### config.mk
export PLATFORM = ihp-sg13g2
export DESIGN_NAME = csr_access_ctrl_flat
export DESIGN_NICKNAME = d
export VERILOG_FILES = /design/src/rtl/csr_access_ctrl_pkg.sv /design/src/rtl/csr_access_ctrl_if.sv /design/src/rtl/csr_access_ctrl_alu.sv /design/src/rtl/csr_access_ctrl.sv /design/src/flat_wrapper.sv
export SDC_FILE = /design/constraint.sdc
export NUM_CORES = 1
export LEC_CHECK = 0
export BUFFER_PORTS_ARGS = -buffer_cell sg13g2_buf_2
export CAP_MARGIN = 20
export CORE_MARGIN = 35
export CORE_UTILIZATION = 52
export CTS_BUF_LIST = sg13g2_buf_4 sg13g2_buf_8 sg13g2_buf_16
export DETAILED_ROUTE_END_ITERATION = 8
export PLACE_DENSITY_LB_ADDON = 0.1
export SKIP_CTS_REPAIR_TIMING = 1
export SYNTH_ARGS = -nofsm -noshare
export SYNTH_HDL_FRONTEND = slang
export SYNTH_SLANG_ARGS = --single-unit
### constraint.sdc
create_clock -name clk -period 2.83 [get_ports clk]
set_input_delay 0.283 -clock clk [delete_from_list [all_inputs] [get_ports clk]]
set_output_delay 0.283 -clock clk [all_outputs]
set_load 0.01 [all_outputs]
### src/rtl/csr_access_ctrl_pkg.sv
// csr_pkg: Zicsr funct3 encodings, access FSM states and the read-only CSR address field.
package csr_pkg;
   typedef enum logic [2:0] {
      CSR_RW  = 3'b001,
      CSR_RS  = 3'b010,
      CSR_RC  = 3'b011,
      CSR_RWI = 3'b101,
      CSR_RSI = 3'b110,
      CSR_RCI = 3'b111
   } csr_op_e;
   typedef enum logic [2:0] {
      IDLE,
      READ,
      WRITE,
      WAIT,
      RESP
   } csr_state_e;
   localparam int CSR_ADDR_W = 12;
   localparam logic [1:0] CSR_RO_FIELD = 2'b11;
   function automatic logic csr_is_ro(input logic [CSR_ADDR_W-1:0] addr);
      return addr[11:10] == CSR_RO_FIELD;
   endfunction
endpackage

### src/rtl/csr_access_ctrl_if.sv
// csr_access_ctrl_if: pipeline request/response and CSR unit signals of the CSR access controller.
interface csr_access_ctrl_if #(parameter int XLEN = 32);
   logic            req_valid;
   logic            req_ready;
   logic [2:0]      req_func3;
   logic [11:0]     req_addr;
   logic [XLEN-1:0] req_rs1;
   logic [4:0]      req_zimm;
   logic            req_rd_zero;
   logic            rsp_valid;
   logic            rsp_ready;
   logic [XLEN-1:0] rsp_rdata;
   logic            rsp_illegal;
   logic [11:0]     csr_addr_o;
   logic [XLEN-1:0] csr_rdata_i;
   logic [XLEN-1:0] csr_wdata_o;
   logic            csr_we_o;
   logic            csr_done_i;
   modport master (
      output req_valid, req_func3, req_addr, req_rs1, req_zimm, req_rd_zero, rsp_ready,
             csr_rdata_i, csr_done_i,
      input  req_ready, rsp_valid, rsp_rdata, rsp_illegal, csr_addr_o, csr_wdata_o, csr_we_o
   );
   modport slave (
      input  req_valid, req_func3, req_addr, req_rs1, req_zimm, req_rd_zero, rsp_ready,
             csr_rdata_i, csr_done_i,
      output req_ready, rsp_valid, rsp_rdata, rsp_illegal, csr_addr_o, csr_wdata_o, csr_we_o
   );
endinterface

### src/rtl/csr_access_ctrl_alu.sv
// csr_alu: new CSR value from old value and rs1/zimm source, plus the RS/RC zero-source write suppress.
module csr_alu
   import csr_pkg::*;
#(
   parameter int XLEN = 32
) (
   input  logic [XLEN-1:0] old,
   input  logic [XLEN-1:0] rs1,
   input  logic [4:0]      zimm,
   input  logic [2:0]      func3,
   output logic [XLEN-1:0] new_val,
   output logic            write_suppress
);
   logic [XLEN-1:0] src;
   always_comb begin
      src = func3[2] ? XLEN'(zimm) : rs1;
      new_val = (func3[1:0] == CSR_RW[1:0]) ? src :
                (func3[1:0] == CSR_RS[1:0]) ? (old | src) : (old & ~src);
      write_suppress = func3[1] && (zimm == 5'd0);
   end
endmodule

### src/rtl/csr_access_ctrl.sv
// csr_access_ctrl: runs one Zicsr instruction at a time against the CSR unit (read, modify, write, ack).
// Optional: CSR_ACCESS_TIMEOUT_EN bounds the wait for csr_done_i to TIMEOUT_CYCLES and flags illegal.
module csr_access_ctrl
   import csr_pkg::*;
#(
   parameter int XLEN           = 32,
   parameter int TIMEOUT_CYCLES = 16
) (
   input logic          clk,
   input logic          rst,
   csr_access_ctrl_if.slave bus
);
   csr_state_e      state;
   logic [2:0]      func3;
   logic [XLEN-1:0] rs1;
   logic [4:0]      zimm;
   logic [XLEN-1:0] new_val;
   logic            suppress;
   logic            illegal;
   logic            timed_out;

   if (TIMEOUT_CYCLES < 1) begin : g_cfg_check
      $error("TIMEOUT_CYCLES must be at least 1");
   end

   csr_alu #(.XLEN(XLEN)) u_alu (
      .old           (bus.csr_rdata_i),
      .rs1           (rs1),
      .zimm          (zimm),
      .func3         (func3),
      .new_val       (new_val),
      .write_suppress(suppress)
   );

   // funct3 x00 is not a Zicsr op; writes to the read-only address field trap
   assign illegal = (func3[1:0] == 2'b00) || (!suppress && csr_is_ro(bus.csr_addr_o));

`ifdef CSR_ACCESS_TIMEOUT_EN
   localparam int CW = $clog2(TIMEOUT_CYCLES + 1);
   logic [CW-1:0] wait_cnt;
   assign timed_out = wait_cnt == CW'(TIMEOUT_CYCLES - 1);
`else
   assign timed_out = 1'b0;
`endif

   always_ff @(posedge clk or posedge rst) begin
      if (rst) begin
         state           <= IDLE;
         func3           <= '0;
         rs1             <= '0;
         zimm            <= '0;
         bus.req_ready   <= 1'b1;
         bus.rsp_valid   <= 1'b0;
         bus.rsp_rdata   <= '0;
         bus.rsp_illegal <= 1'b0;
         bus.csr_we_o    <= 1'b0;
         bus.csr_wdata_o <= '0;
         bus.csr_addr_o  <= '0;
`ifdef CSR_ACCESS_TIMEOUT_EN
         wait_cnt        <= '0;
`endif
      end else begin
         case (state)
            IDLE: if (bus.req_valid) begin
               state          <= READ;
               bus.req_ready  <= 1'b0;
               func3          <= bus.req_func3;
               rs1            <= bus.req_rs1;
               zimm           <= bus.req_zimm;
               bus.csr_addr_o <= bus.req_addr;
            end
            READ: begin
               bus.rsp_rdata   <= illegal ? '0 : bus.csr_rdata_i;
               bus.rsp_illegal <= illegal;
               if (illegal || suppress) begin
                  state         <= RESP;
                  bus.rsp_valid <= 1'b1;
               end else begin
                  state           <= WRITE;
                  bus.csr_we_o    <= 1'b1;
                  bus.csr_wdata_o <= new_val;
               end
            end
            WRITE: begin
               state        <= WAIT;
               bus.csr_we_o <= 1'b0;
`ifdef CSR_ACCESS_TIMEOUT_EN
               wait_cnt     <= '0;
`endif
            end
            WAIT: begin
`ifdef CSR_ACCESS_TIMEOUT_EN
               wait_cnt <= wait_cnt + 1'b1;
`endif
               if (bus.csr_done_i) begin
                  state         <= RESP;
                  bus.rsp_valid <= 1'b1;
               end else if (timed_out) begin
                  state           <= RESP;
                  bus.rsp_valid   <= 1'b1;
                  bus.rsp_illegal <= 1'b1;
                  bus.rsp_rdata   <= '0;
               end
            end
            RESP: if (bus.rsp_ready) begin
               state          <= IDLE;
               bus.rsp_valid  <= 1'b0;
               bus.req_ready  <= 1'b1;
               bus.csr_addr_o <= '0;
            end
            default: state <= IDLE;
         endcase
      end
   end
endmodule

### src/flat_wrapper.sv
// flat-port wrapper written by rule: the top's interface ports become plain ports
module csr_access_ctrl_flat import csr_pkg::*;
#(
   parameter int XLEN           = 32,
   parameter int TIMEOUT_CYCLES = 16
)
  (clk, rst, bus_req_valid, bus_req_func3, bus_req_addr, bus_req_rs1, bus_req_zimm, bus_req_rd_zero, bus_rsp_ready, bus_csr_rdata_i, bus_csr_done_i, bus_req_ready, bus_rsp_valid, bus_rsp_rdata, bus_rsp_illegal, bus_csr_addr_o, bus_csr_wdata_o, bus_csr_we_o);
  csr_access_ctrl_if #(.XLEN(XLEN)) bus_i ();
  input logic clk;
  input logic rst;
  input wire logic [$bits(bus_i.req_valid)-1:0] bus_req_valid;
  input wire logic [$bits(bus_i.req_func3)-1:0] bus_req_func3;
  input wire logic [$bits(bus_i.req_addr)-1:0] bus_req_addr;
  input wire logic [$bits(bus_i.req_rs1)-1:0] bus_req_rs1;
  input wire logic [$bits(bus_i.req_zimm)-1:0] bus_req_zimm;
  input wire logic [$bits(bus_i.req_rd_zero)-1:0] bus_req_rd_zero;
  input wire logic [$bits(bus_i.rsp_ready)-1:0] bus_rsp_ready;
  input wire logic [$bits(bus_i.csr_rdata_i)-1:0] bus_csr_rdata_i;
  input wire logic [$bits(bus_i.csr_done_i)-1:0] bus_csr_done_i;
  output wire logic [$bits(bus_i.req_ready)-1:0] bus_req_ready;
  output wire logic [$bits(bus_i.rsp_valid)-1:0] bus_rsp_valid;
  output wire logic [$bits(bus_i.rsp_rdata)-1:0] bus_rsp_rdata;
  output wire logic [$bits(bus_i.rsp_illegal)-1:0] bus_rsp_illegal;
  output wire logic [$bits(bus_i.csr_addr_o)-1:0] bus_csr_addr_o;
  output wire logic [$bits(bus_i.csr_wdata_o)-1:0] bus_csr_wdata_o;
  output wire logic [$bits(bus_i.csr_we_o)-1:0] bus_csr_we_o;
  assign bus_i.req_valid = bus_req_valid;
  assign bus_i.req_func3 = bus_req_func3;
  assign bus_i.req_addr = bus_req_addr;
  assign bus_i.req_rs1 = bus_req_rs1;
  assign bus_i.req_zimm = bus_req_zimm;
  assign bus_i.req_rd_zero = bus_req_rd_zero;
  assign bus_i.rsp_ready = bus_rsp_ready;
  assign bus_i.csr_rdata_i = bus_csr_rdata_i;
  assign bus_i.csr_done_i = bus_csr_done_i;
  assign bus_req_ready = bus_i.req_ready;
  assign bus_rsp_valid = bus_i.rsp_valid;
  assign bus_rsp_rdata = bus_i.rsp_rdata;
  assign bus_rsp_illegal = bus_i.rsp_illegal;
  assign bus_csr_addr_o = bus_i.csr_addr_o;
  assign bus_csr_wdata_o = bus_i.csr_wdata_o;
  assign bus_csr_we_o = bus_i.csr_we_o;
  csr_access_ctrl #(.XLEN(XLEN), .TIMEOUT_CYCLES(TIMEOUT_CYCLES)) u_core (.clk(clk), .rst(rst), .bus(bus_i));
endmodule
### ihp-sg13g2_excerpts/config.mk
# Some lines of ihp-sg13g2/config.mk
# A value set with ?= is a default, which the design's own settings replace.
export DONT_USE_CELLS += \
sg13g2_lgcp_1 \
sg13g2_sighold \
sg13g2_slgcp_1 \
sg13g2_dfrbp_2
export IO_PLACER_V ?= Metal2
export IO_PLACER_H ?= Metal3
export CORE_MARGIN ?= 17.5
export PLACE_DENSITY ?= 0.65
export MIN_ROUTING_LAYER    ?= Metal2
export MAX_ROUTING_LAYER    ?= Metal5
### ihp-sg13g2_excerpts/tech.lef
# Some lines of ihp-sg13g2/lef/sg13g2_tech.lef
LAYER Metal2
  TYPE ROUTING ;
  DIRECTION VERTICAL ;
  PITCH 0.48 ;
  WIDTH 0.20 ;
END Metal2
LAYER Metal3
  TYPE ROUTING ;
  DIRECTION HORIZONTAL ;
  PITCH 0.42 ;
  WIDTH 0.20 ;
END Metal3
LAYER Metal4
  TYPE ROUTING ;
  DIRECTION VERTICAL ;
  PITCH 0.48 ;
  WIDTH 0.20 ;
END Metal4
LAYER Metal5
  TYPE ROUTING ;
  DIRECTION HORIZONTAL ;
  PITCH 0.42 ;
  WIDTH 0.20 ;
END Metal5
# Some lines of ihp-sg13g2/lef/sg13g2_stdcell.lef
SITE CoreSite
  CLASS CORE ;
  SIZE 0.48 BY 3.78 ;
END CoreSite
### ihp-sg13g2_excerpts/setRC.tcl
# Some lines of ihp-sg13g2/setRC.tcl
# Resistance in kohm and capacitance in pF, per um of wire. Final timing uses extracted values instead.
set_layer_rc -layer Metal2 -resistance 2.53519E-03 -capacitance 1.69121E-04
set_layer_rc -layer Metal3 -resistance 1.54329E-03 -capacitance 1.82832E-04
set_layer_rc -layer Metal4 -resistance 6.31424E-04 -capacitance 1.66454E-04
set_layer_rc -layer Metal5 -resistance 6.84051E-04 -capacitance 8.57431E-05
set_wire_rc -signal -resistance 2.07259E-03 -capacitance 1.73072E-04
set_wire_rc -clock -resistance 2.48603E-03 -capacitance 1.44812E-04
### ihp-sg13g2_excerpts/cells.lib
/* Excerpt of the cell library that the flow read, with its values unchanged. Cells: for some kinds
   of gate, the type with the most total area after synthesis. Some cells of the worst setup path
   after synthesis are included. Some of that path's arcs have their delay table, with only the
   index points near the path's slews and loads. Where several tables fit an arc's edges, the
   slowest sets its delay; tables that set no delay on this path are left out. Further tables are
   examples, with their first few index points only. Other cells, attributes and tables are omitted.
   */
/* ihp-sg13g2/lib/sg13g2_stdcell_typ_1p20V_25C.lib */
library (sg13g2_stdcell_typ_1p20V_25C) {
  delay_model : table_lookup;
  capacitive_load_unit (1,pf);
  leakage_power_unit : "1pW";
  time_unit : "1ns";
  voltage_unit : "1V";
  nom_temperature : 25;
  nom_voltage : 1.2;
  operating_conditions (sg13g2_stdcell_typ_1p20V_25C) {
    process : 1;
    temperature : 25;
    voltage : 1.2;
  }
  power_lut_template (POWER_7x7ds1) {
    variable_1 : input_transition_time;
    variable_2 : total_output_net_capacitance;
  }
  lu_table_template (TIMING_DELAY_7x7ds1) {
    variable_1 : input_net_transition;
    variable_2 : total_output_net_capacitance;
  }
  power_lut_template (passive_POWER_7x1ds1) {
    variable_1 : input_transition_time;
  }
  cell (sg13g2_a221oi_1) {
    area : 14.5152;
    cell_leakage_power : 157.856;
    pin (Y) {
      direction : "output";
      function : "!((A1*A2)+(B1*B2)+C1)";
    }
    pin (A1) {
      direction : "input";
      capacitance : 0.00296655;
      rise_capacitance : 0.00294125;
      fall_capacitance : 0.00299185;
    }
    pin (A2) {
      direction : "input";
      capacitance : 0.00300247;
      rise_capacitance : 0.00305076;
      fall_capacitance : 0.00295419;
    }
    pin (B1) {
      direction : "input";
      capacitance : 0.00292453;
      rise_capacitance : 0.00291621;
      fall_capacitance : 0.00293285;
    }
    pin (B2) {
      direction : "input";
      capacitance : 0.00302059;
      rise_capacitance : 0.00308525;
      fall_capacitance : 0.00295594;
    }
    pin (C1) {
      direction : "input";
      capacitance : 0.0028559;
      rise_capacitance : 0.00293337;
      fall_capacitance : 0.00277843;
    }
  }
  cell (sg13g2_buf_16) {
    area : 45.36;
    pin (X) {
      direction : "output";
      function : "A";
      timing () {
        related_pin : "A";
        timing_sense : positive_unate;
        timing_type : combinational;
        cell_fall (TIMING_DELAY_7x7ds1) {
          index_1 ("0.0186, 0.0966, 0.174");
          index_2 ("0.001, 0.3744, 0.624");
          values ( \
            "0.0631229, 0.12956, 0.165312", \
            "0.100157, 0.167888, 0.203552", \
            "0.124746, 0.194519, 0.230303" \
          );
        }
      }
    }
    pin (A) {
      direction : "input";
      capacitance : 0.0170499;
      rise_capacitance : 0.0173358;
      fall_capacitance : 0.016764;
    }
  }
  cell (sg13g2_buf_4) {
    area : 14.5152;
    pin (X) {
      direction : "output";
      function : "A";
      timing () {
        related_pin : "A";
        timing_sense : positive_unate;
        timing_type : combinational;
        cell_rise (TIMING_DELAY_7x7ds1) {
          index_1 ("0.0186, 0.0966");
          index_2 ("0.001, 0.0936");
          values ( \
            "0.0708627, 0.146472", \
            "0.112562, 0.189354" \
          );
        }
      }
    }
    pin (A) {
      direction : "input";
      capacitance : 0.00370215;
      rise_capacitance : 0.0038592;
      fall_capacitance : 0.00354511;
    }
  }
  cell (sg13g2_buf_8) {
    area : 23.5872;
    pin (X) {
      direction : "output";
      function : "A";
      timing () {
        related_pin : "A";
        timing_sense : positive_unate;
        timing_type : combinational;
        cell_fall (TIMING_DELAY_7x7ds1) {
          index_1 ("0.0186, 0.0966, 0.174");
          index_2 ("0.001, 0.1872");
          values ( \
            "0.0630408, 0.128584", \
            "0.100198, 0.166951", \
            "0.124937, 0.193854" \
          );
        }
      }
    }
    pin (A) {
      direction : "input";
      capacitance : 0.00856578;
      rise_capacitance : 0.00870885;
      fall_capacitance : 0.00842272;
    }
  }
  cell (sg13g2_dfrbpq_1) {
    area : 48.9888;
    cell_leakage_power : 510.516;
    pin (Q) {
      direction : "output";
      function : "IQ";
      timing () {
        related_pin : "CLK";
        timing_sense : non_unate;
        timing_type : rising_edge;
        cell_rise (TIMING_DELAY_7x7ds1) {
          index_1 ("0.0186, 0.0966, 0.174");
          index_2 ("0.001, 0.0234");
          values ( \
            "0.156312, 0.221556", \
            "0.193883, 0.259702", \
            "0.219552, 0.28525" \
          );
        }
      }
    }
    pin (CLK) {
      direction : "input";
      capacitance : 0.00276968;
      rise_capacitance : 0.00296935;
      fall_capacitance : 0.00253673;
      internal_power () {
        rise_power (passive_POWER_7x1ds1) {
          index_1 ("0.0186, 0.0966");
          values ( \
            "0.0110468, 0.0106605" \
          );
        }
      }
    }
    pin (D) {
      direction : "input";
      capacitance : 0.00141962;
      rise_capacitance : 0.00140953;
      fall_capacitance : 0.00142972;
    }
    pin (RESET_B) {
      direction : "input";
      capacitance : 0.00508666;
      rise_capacitance : 0.00509659;
      fall_capacitance : 0.00507838;
    }
    ff (IQ,IQN) {
      clear : "RESET_B'";
      clocked_on : "CLK";
      next_state : "D";
    }
  }
  cell (sg13g2_mux2_1) {
    area : 18.144;
    cell_leakage_power : 246.339;
    pin (X) {
      direction : "output";
      function : "(!S*A0)+(S*A1)";
      timing () {
        related_pin : "S";
        timing_sense : negative_unate;
        timing_type : combinational;
        when : "(A0 * !A1)";
        cell_rise (TIMING_DELAY_7x7ds1) {
          index_1 ("0.0186, 0.0966");
          index_2 ("0.001, 0.0234");
          values ( \
            "0.115562, 0.184804", \
            "0.148863, 0.218209" \
          );
        }
      }
      internal_power () {
        related_pin : "S";
        rise_power (POWER_7x7ds1) {
          index_1 ("0.0186, 0.0966, 0.174");
          index_2 ("0.001, 0.0234, 0.039");
          values ( \
            "0.00907677, 0.00945737, 0.00948487", \
            "0.00898543, 0.00934673, 0.00940513", \
            "0.00895423, 0.00924473, 0.00930633" \
          );
        }
      }
    }
    pin (A0) {
      direction : "input";
      capacitance : 0.00278055;
      rise_capacitance : 0.00282301;
      fall_capacitance : 0.00273808;
    }
    pin (A1) {
      direction : "input";
      capacitance : 0.00288461;
      rise_capacitance : 0.0029269;
      fall_capacitance : 0.00284232;
    }
    pin (S) {
      direction : "input";
      capacitance : 0.00505031;
      rise_capacitance : 0.00509659;
      fall_capacitance : 0.00500403;
    }
  }
  cell (sg13g2_nand2_1) {
    area : 7.2576;
    cell_leakage_power : 81.2456;
    pin (Y) {
      direction : "output";
      function : "!(A*B)";
    }
    pin (A) {
      direction : "input";
      capacitance : 0.00288593;
      rise_capacitance : 0.00292764;
      fall_capacitance : 0.00284422;
    }
    pin (B) {
      direction : "input";
      capacitance : 0.00297812;
      rise_capacitance : 0.00309603;
      fall_capacitance : 0.0028602;
    }
  }
  cell (sg13g2_nand2_2) {
    area : 10.8864;
    pin (Y) {
      direction : "output";
      function : "!(A*B)";
      timing () {
        related_pin : "B";
        timing_sense : negative_unate;
        timing_type : combinational;
        cell_fall (TIMING_DELAY_7x7ds1) {
          index_1 ("0.0186, 0.0966");
          index_2 ("0.001, 0.0468, 0.078");
          values ( \
            "0.0335398, 0.133185, 0.199677", \
            "0.0573555, 0.170153, 0.237361" \
          );
        }
      }
    }
    pin (A) {
      direction : "input";
      capacitance : 0.00559162;
      rise_capacitance : 0.00568422;
      fall_capacitance : 0.00549903;
    }
    pin (B) {
      direction : "input";
      capacitance : 0.00571313;
      rise_capacitance : 0.00595231;
      fall_capacitance : 0.00547395;
    }
  }
  cell (sg13g2_nor2b_2) {
    area : 12.7008;
    pin (Y) {
      direction : "output";
      function : "!(A+!B_N)";
      timing () {
        related_pin : "B_N";
        timing_sense : positive_unate;
        timing_type : combinational;
        cell_rise (TIMING_DELAY_7x7ds1) {
          index_1 ("0.0186, 0.0966");
          index_2 ("0.001, 0.0468");
          values ( \
            "0.0785573, 0.213982", \
            "0.116584, 0.252127" \
          );
        }
      }
    }
    pin (A) {
      direction : "input";
      capacitance : 0.00567165;
      rise_capacitance : 0.00582798;
      fall_capacitance : 0.00551533;
    }
    pin (B_N) {
      direction : "input";
      capacitance : 0.00268047;
      rise_capacitance : 0.00272502;
      fall_capacitance : 0.00263592;
    }
  }
  cell (sg13g2_xnor2_1) {
    area : 14.5152;
    cell_leakage_power : 194.767;
    pin (Y) {
      direction : "output";
      function : "!(A^B)";
    }
    pin (A) {
      direction : "input";
      capacitance : 0.00562179;
      rise_capacitance : 0.00565498;
      fall_capacitance : 0.0055886;
    }
    pin (B) {
      direction : "input";
      capacitance : 0.00508831;
      rise_capacitance : 0.00510961;
      fall_capacitance : 0.00506701;
    }
  }
}
# Word-level counts from Yosys, hierarchy flattened
# Index checks and enable logic that the tools add are counted.
# word_totals
input_bits,90
elab_cells,65
output_inout_bits,80
ff_bits,123
# op_classes
reduce_logical,17
bitwise_logic,4
muxes,21
eq_ne,12
# ops
op,n
2-to-1 mux 32 bit,4
AND 32 bit,1
NOT 32 bit,1
bitwise OR 32 bit,1
2-to-1 mux 12 bit,2
one-hot mux 12 bit (2 select lines),1
one-hot mux 3 bit (5 select lines),1
2-to-1 mux 3 bit,4
"inequality test 2 bit, second input constant",4
"== test 3 x 2 -> 1 bit, second input constant",2
2-to-1 mux 1 bit,6
AND reduction 2 bit,3
AND reduction 3 bit,2
logical NOT 5 bit,1
"== test 2 bit, second input constant",2
one-hot mux 1 bit (2 select lines),2
AND reduction 4 bit,1
nonzero test 2 bit,2
"== test 3 x 1 -> 1 bit, second input constant",1
"== test 3 bit, second input constant",1
logical NOT 3 bit,1
one-hot mux 1 bit (3 select lines),1
nonzero test 3 bit,1
"== test 2 x 1 -> 1 bit, second input constant",1
6 further kinds,8

# Depth between registers and ports, before layout
# depth
depth_word,8
ltp_mapped,8
ltp_nobuf,4

# By module
# Synthesis repeated with hierarchy kept, for this count alone.
# hier_totals
cells_unflattened,498
area_unflattened_um2,10254.9
# modules_own_cells
mod,instances,seq_area_each_um2,area_per_inst_um2,cells_each
csr_access_ctrl,1,6025.6,8981.2,381
csr_alu,1,0.0,1273.7,117

# Worst setup path after synthesis
# OpenSTA, ideal clock, no wires.
# synth_timing
kind,flip-flop to flip-flop
start,reg u_core.state[0]
end,"reg, netlist name u_core.bus.csr_wdata_o[10]"
stages_incl_launch_ff,8
period_less_slack_ns,1.006
setup_ns,0.118
n_path_buf,3
arrival_ns,0.887
required_ns,2.712
slack_ns,1.824
cell_sequence,dfrbpq_1 nor2b_2 nor2b_2 buf_4 nand2_2 buf_8 buf_16 mux2_1
# synth_via
elab_chain_cells,2
# synth_lines
element,line,rtl
from (decl),csr_access_ctrl.sv:13,csr_state_e state;
from (signal assigned),csr_access_ctrl.sv:48,state <= IDLE;
from (signal assigned),csr_access_ctrl.sv:65,state <= READ;
from (signal assigned),csr_access_ctrl.sv:76,state <= RESP;
== test 3 x 1 -> 1 bit,csr_access_ctrl.sv:63,case (state)
AND reduction 2 bit (no line),--,
# Every way passes these cells.
# A chain may end at the register's enable or synchronous reset.

# Final worst setup path
# layout_timing
start,reg u_core.func3[1]
end,"reg, netlist name u_core.bus.csr_wdata_o[17]"
# layout_via
elab_chain_cells,7
word_cells_on_any_way,12
cone_classes,eq/ne: 2; mux: 2; bitwise: 1; reduce/logical: 7
# layout_lines
element,line,rtl
from (decl),csr_access_ctrl.sv:14,logic [2:0] func3;
from (signal assigned),csr_access_ctrl.sv:67,func3 <= bus.req_func3;
logical AND 1 bit,csr_access_ctrl_alu.sv:19,write_suppress = func3[1] && (zimm == 5'd0);
logical NOT 1 bit,csr_access_ctrl.sv:36,assign illegal = (func3[1:0] == 2'b00) || (!suppress && csr_is_ro(bus.csr_addr_o));
logical AND 1 bit,csr_access_ctrl.sv:36,
logical OR 1 bit,csr_access_ctrl.sv:36,
logical OR 1 bit,csr_access_ctrl.sv:75,if (illegal || suppress) begin
NOT 1 bit (no line),--,
AND reduction 2 bit (no line),--,
# Parallel ways exist; a longest one is shown, timed or not.

# The excerpt's cells in the synthesized netlist
# synth_cell_usage
cell_type,n,total_area_um2
dfrbpq_1,123,6025.6
mux2_1,79,1433.4
nand2_1,82,595.1
a221oi_1,33,479.0
xnor2_1,32,464.5
buf_8,8,188.7
buf_16,3,136.1
buf_4,6,87.1
nor2b_2,2,25.4
nand2_2,1,10.9
other types (14),166,1378.9
all cells,535,10824.7

# Slew, load and delay along the worst setup path after synthesis
# OpenSTA, ideal clock, no wires.
# synth_path_start
kind,flip-flop to flip-flop
launch_clk_at_ns,0.0000
# synth_path_arcs
cell_type,pins,edge_in_out,input_slew_ns,load_pF,cell_delay_ns,t_out_ns
dfrbpq_1,CLK to Q,rise to rise,0.0000,0.0149,0.1877,0.1877
nor2b_2,B_N to Y,rise to rise,0.0704,0.0088,0.1269,0.3145
nor2b_2,B_N to Y,rise to rise,0.0556,0.0039,0.1050,0.4196
buf_4,A to X,rise to rise,0.0374,0.0232,0.0991,0.5187
nand2_2,B to Y,rise to fall,0.0409,0.0084,0.0571,0.5758
buf_8,A to X,fall to fall,0.0620,0.0703,0.1084,0.6842
buf_16,A to X,fall to fall,0.0426,0.0500,0.0833,0.7675
mux2_1,S to X,fall to rise,0.0260,0.0014,0.1200,0.8875
# synth_capture
arrival_ns,0.8875
required_ns,2.7118
slack_ns,1.8243

==> results.py <==
metrics = {
    "outcome": {
        "status": "finished with violations",
        "violations": "fanout limit",
    },
    "global_route": {
        "antenna_found_initial": 0,
        "grt_max_degree": 17,
        "grt_pass1_wl_mm": 37.7,
        "grt_pass1_vias": 4953,
        "overflow": 0,
        "grt_usage": 0.0748,
    },
    "synthesis": {
        "synth-simple-area-share": 0.113,
        "ys_seq_area_frac": 0.557,
        "synth_top_cells_by_area": "dfrbpq_1 56%, mux2_1 13%, nand2_1 5.5%, a221oi_1 4.4%, xnor2_1 4.3%",
        "avgSynthCellArea_um2": 20.2,
        "ys.flop_type": "dfrbpq_1",
        "yosys.area.top_type": "dfrbpq_1",
        "ys_ff_latch": 123,
        "syn_area_um2": 10800,
        "synthDistinctLibCells": 24,
        "synth_comb_area_leader": "multiplexers",
        "synthCells": 535,
        "netlist.area_leader.share": 0.557,
        "ys_warn_count": 1,
        "synth_xor_xnor_area_share": 0.0429,
        "synth_compound_area_frac": 0.0903,
        "synth_mux_area_frac": 0.132,
        "syn_nets": 625,
    },
    "setup_path": {
        "startpoint_type": "flop",
        "cp.required_ns": 3.07,
        "reg2reg_slack_ns": 1.13,
        "worst-setup-path-type": "flop to flop",
        "cp-end-kind": "flop",
        "cp_max_fo": 8,
        "cp.arrival_ns": 1.94,
    },
    "route": {
        "dr_wl_metal4_um": 302,
        "wl_per_cell_um": 33.6,
        "wl_metal3_mm": 11.9,
        "vias_per_cell": 5.95,
        "drt-total-wl_mm": 26.2,
        "firstDrtPassIters": 4,
        "drt_iter0_markers": 207,
        "metal2Wirelength_mm": 14.0,
        "antenna_left": 0,
        "drc": 0,
        "vias": 4643,
    },
    "placement": {
        "gp_congestion": 0.555,
        "portBuffers": 168,
        "hpwl_mm": 20.8,
        "post-place-ws_ns": 1.15,
    },
    "hold_path": {
        "min_path_type": "input pin to flop",
    },
    "floorplanning": {
        "start_util": 0.537,
        "die_x_um": 214,
        "die_h_um": 214,
        "ios": 170,
        "die_area_um2": 45900,
        "core_um2": 20100,
        "rows": 37,
        "tap_cells": 0,
    },
    "sta": {
        "slew_headroom": 0.890,
        "finClkSkew_ns": 0.00735,
        "drv_slew": 0,
        "rsz0062_at_grt": "false",
        "setup_slack_ns": 1.13,
        "layout_min_cycle_time_ns": 1.70,
        "worst_pin_slew_ns": 0.277,
        "max_freq_mhz": 589,
        "period_share": 0.600,
        "hold_violations": 0,
        "setup_viol": 0,
        "drv_fanout": 1,
        "setup_tns_ns": 0,
    },
    "cts": {
        "clk_latency_ns": 0.36,
        "cts_root_buf": "buf_8",
        "ctsLongestPathBuffers": 3,
        "cts.clk_slew.worst_paths_ns": 0.03,
        "cts_buffers": 49,
        "cts_tree": "done",
        "clock-sinks": 123,
        "htreeDepth": 5,
    },
    "pwr": {
        "pwr_density_cell_nw_per_um2": 642,
        "p_leak_nw": 513,
        "max-vdd-ir-drop_mv": 9.93,
    },
    "cells_and_area": {
        "area_growth_pct": 27.0,
        "drive_gt1_frac": 0.286,
        "n_antenna_cell": 0,
        "finalNetCount": 867,
        "fin_util": 0.682,
    },
    "run": {
        "cap_violations": 0,
    },
}
## final cells by class
type | count | area, um^2
clock inverters | 5 | 27.2
repair buffers | 232 | 1990
clock buffers | 49 | 1500
inverters | 17 | 92.5
multi-input cells | 354 | 4100
flip-flops and latches | 123 | 6030
fillers | 941 | 6400
## worst max-delay path, stage by stage, from the launching register on
cell and delay (ns):
dfrbpq_1 0.35, buf_1 0.25, buf_1 0.26, buf_1 0.28
xnor2_1 0.14, a221oi_1 0.17, mux2_1 0.13
## worst paths after layout
kind,startpoint,to,depth (start not counted)
setup reg to reg,u_core.func3[1],u_core.bus.csr_wdata_o[17],6
min in group asynchronous,rst,u_core.rs1[14],2
max in group asynchronous,rst,u_core.bus.csr_wdata_o[27],5
hold / removal,bus_req_addr[7],u_core.bus.csr_addr_o[7],3
hold reg to reg,u_core.bus.rsp_rdata[2],u_core.bus.rsp_rdata[2],2
setup / recovery,u_core.func3[1],u_core.bus.csr_wdata_o[17],6
## logic make-up (layout without fill, tap and decap cells)
kind of cell | Yosys count | count (layout)
xor gates and xnor gates | 32 | 32
AOI/OAI and AO/OA | 88 | 88
buffers and inverters | 58 | 303
DFF | 123 | 123
muxes | 79 | 79
and+or+nand+nor | 155 | 155
## metrics by stage
step	instance area, um^2	hold WS, ns	power, mW	cells
floorplan	10800	0.277	5.75	535
global placement	12200	0.270	6.42	726
detailed placement	12200	0.277	6.51	726
CTS	13700	0.0649	8.87	780
global route	13700	0.0596	9.26	780
finish	13700	0.0828	8.82	780
## power by group
part | switching, mW | internal (mW) | total (mW)
Combinational | 1.36 | 1.29 | 2.66
Clock | 0.666 | 1.68 | 2.34
Sequential | 0.302 | 3.51 | 3.82
Total | 2.33 | 6.48 | 8.82
## cell usage in the layout (no fill, tap or decap)
cell type,n
a221oi_1,33
xnor2_1,32
nor2b_1,29
nand2_1,82
nand3b_1,1
inv_1,22
nor2_1,34
buf_2,169
nor2_2,1
buf_16,16
nor2b_2,2
nand2_2,1
dfrbpq_1,123
a21oi_1,4
nor4_2,1
o21ai_1,51
or2_1,1
nand2b_1,1
buf_1,63
mux2_1,79
buf_8,33
and2_1,1
and3_1,1
## synthesized netlist by cell type, types with 2 or more instances
cell type / n
a21oi_1: 4
o21ai_1: 51
buf_1: 14
nor2_1: 34
mux2_1: 79
xnor2_1: 32
a221oi_1: 33
buf_16: 3
nor2b_1: 29
buf_4: 6
dfrbpq_1: 123
nand2_1: 82
inv_1: 17
nor2b_2: 2
buf_2: 10
buf_8: 8
## routing by layer
layer   track usage  share of wire
Metal2        0.183           0.53
Metal3        0.123           0.45
Metal4            0          0.012
Metal5            0        0.00073
## state kept, by name, summed over array words and instances (netlist names)
register                flops
u_core.bus.req_ready        1
u_core.state                3
u_core.bus.csr_wdata_o     32
u_core.bus.csr_we_o         1
u_core.bus.rsp_illegal      1
u_core.bus.csr_addr_o      12
u_core.rs1                 32
u_core.bus.rsp_valid        1
u_core.bus.rsp_rdata       32
u_core.func3                3
u_core.zimm                 5
Note: power is estimated with default switching activity, not from simulation.
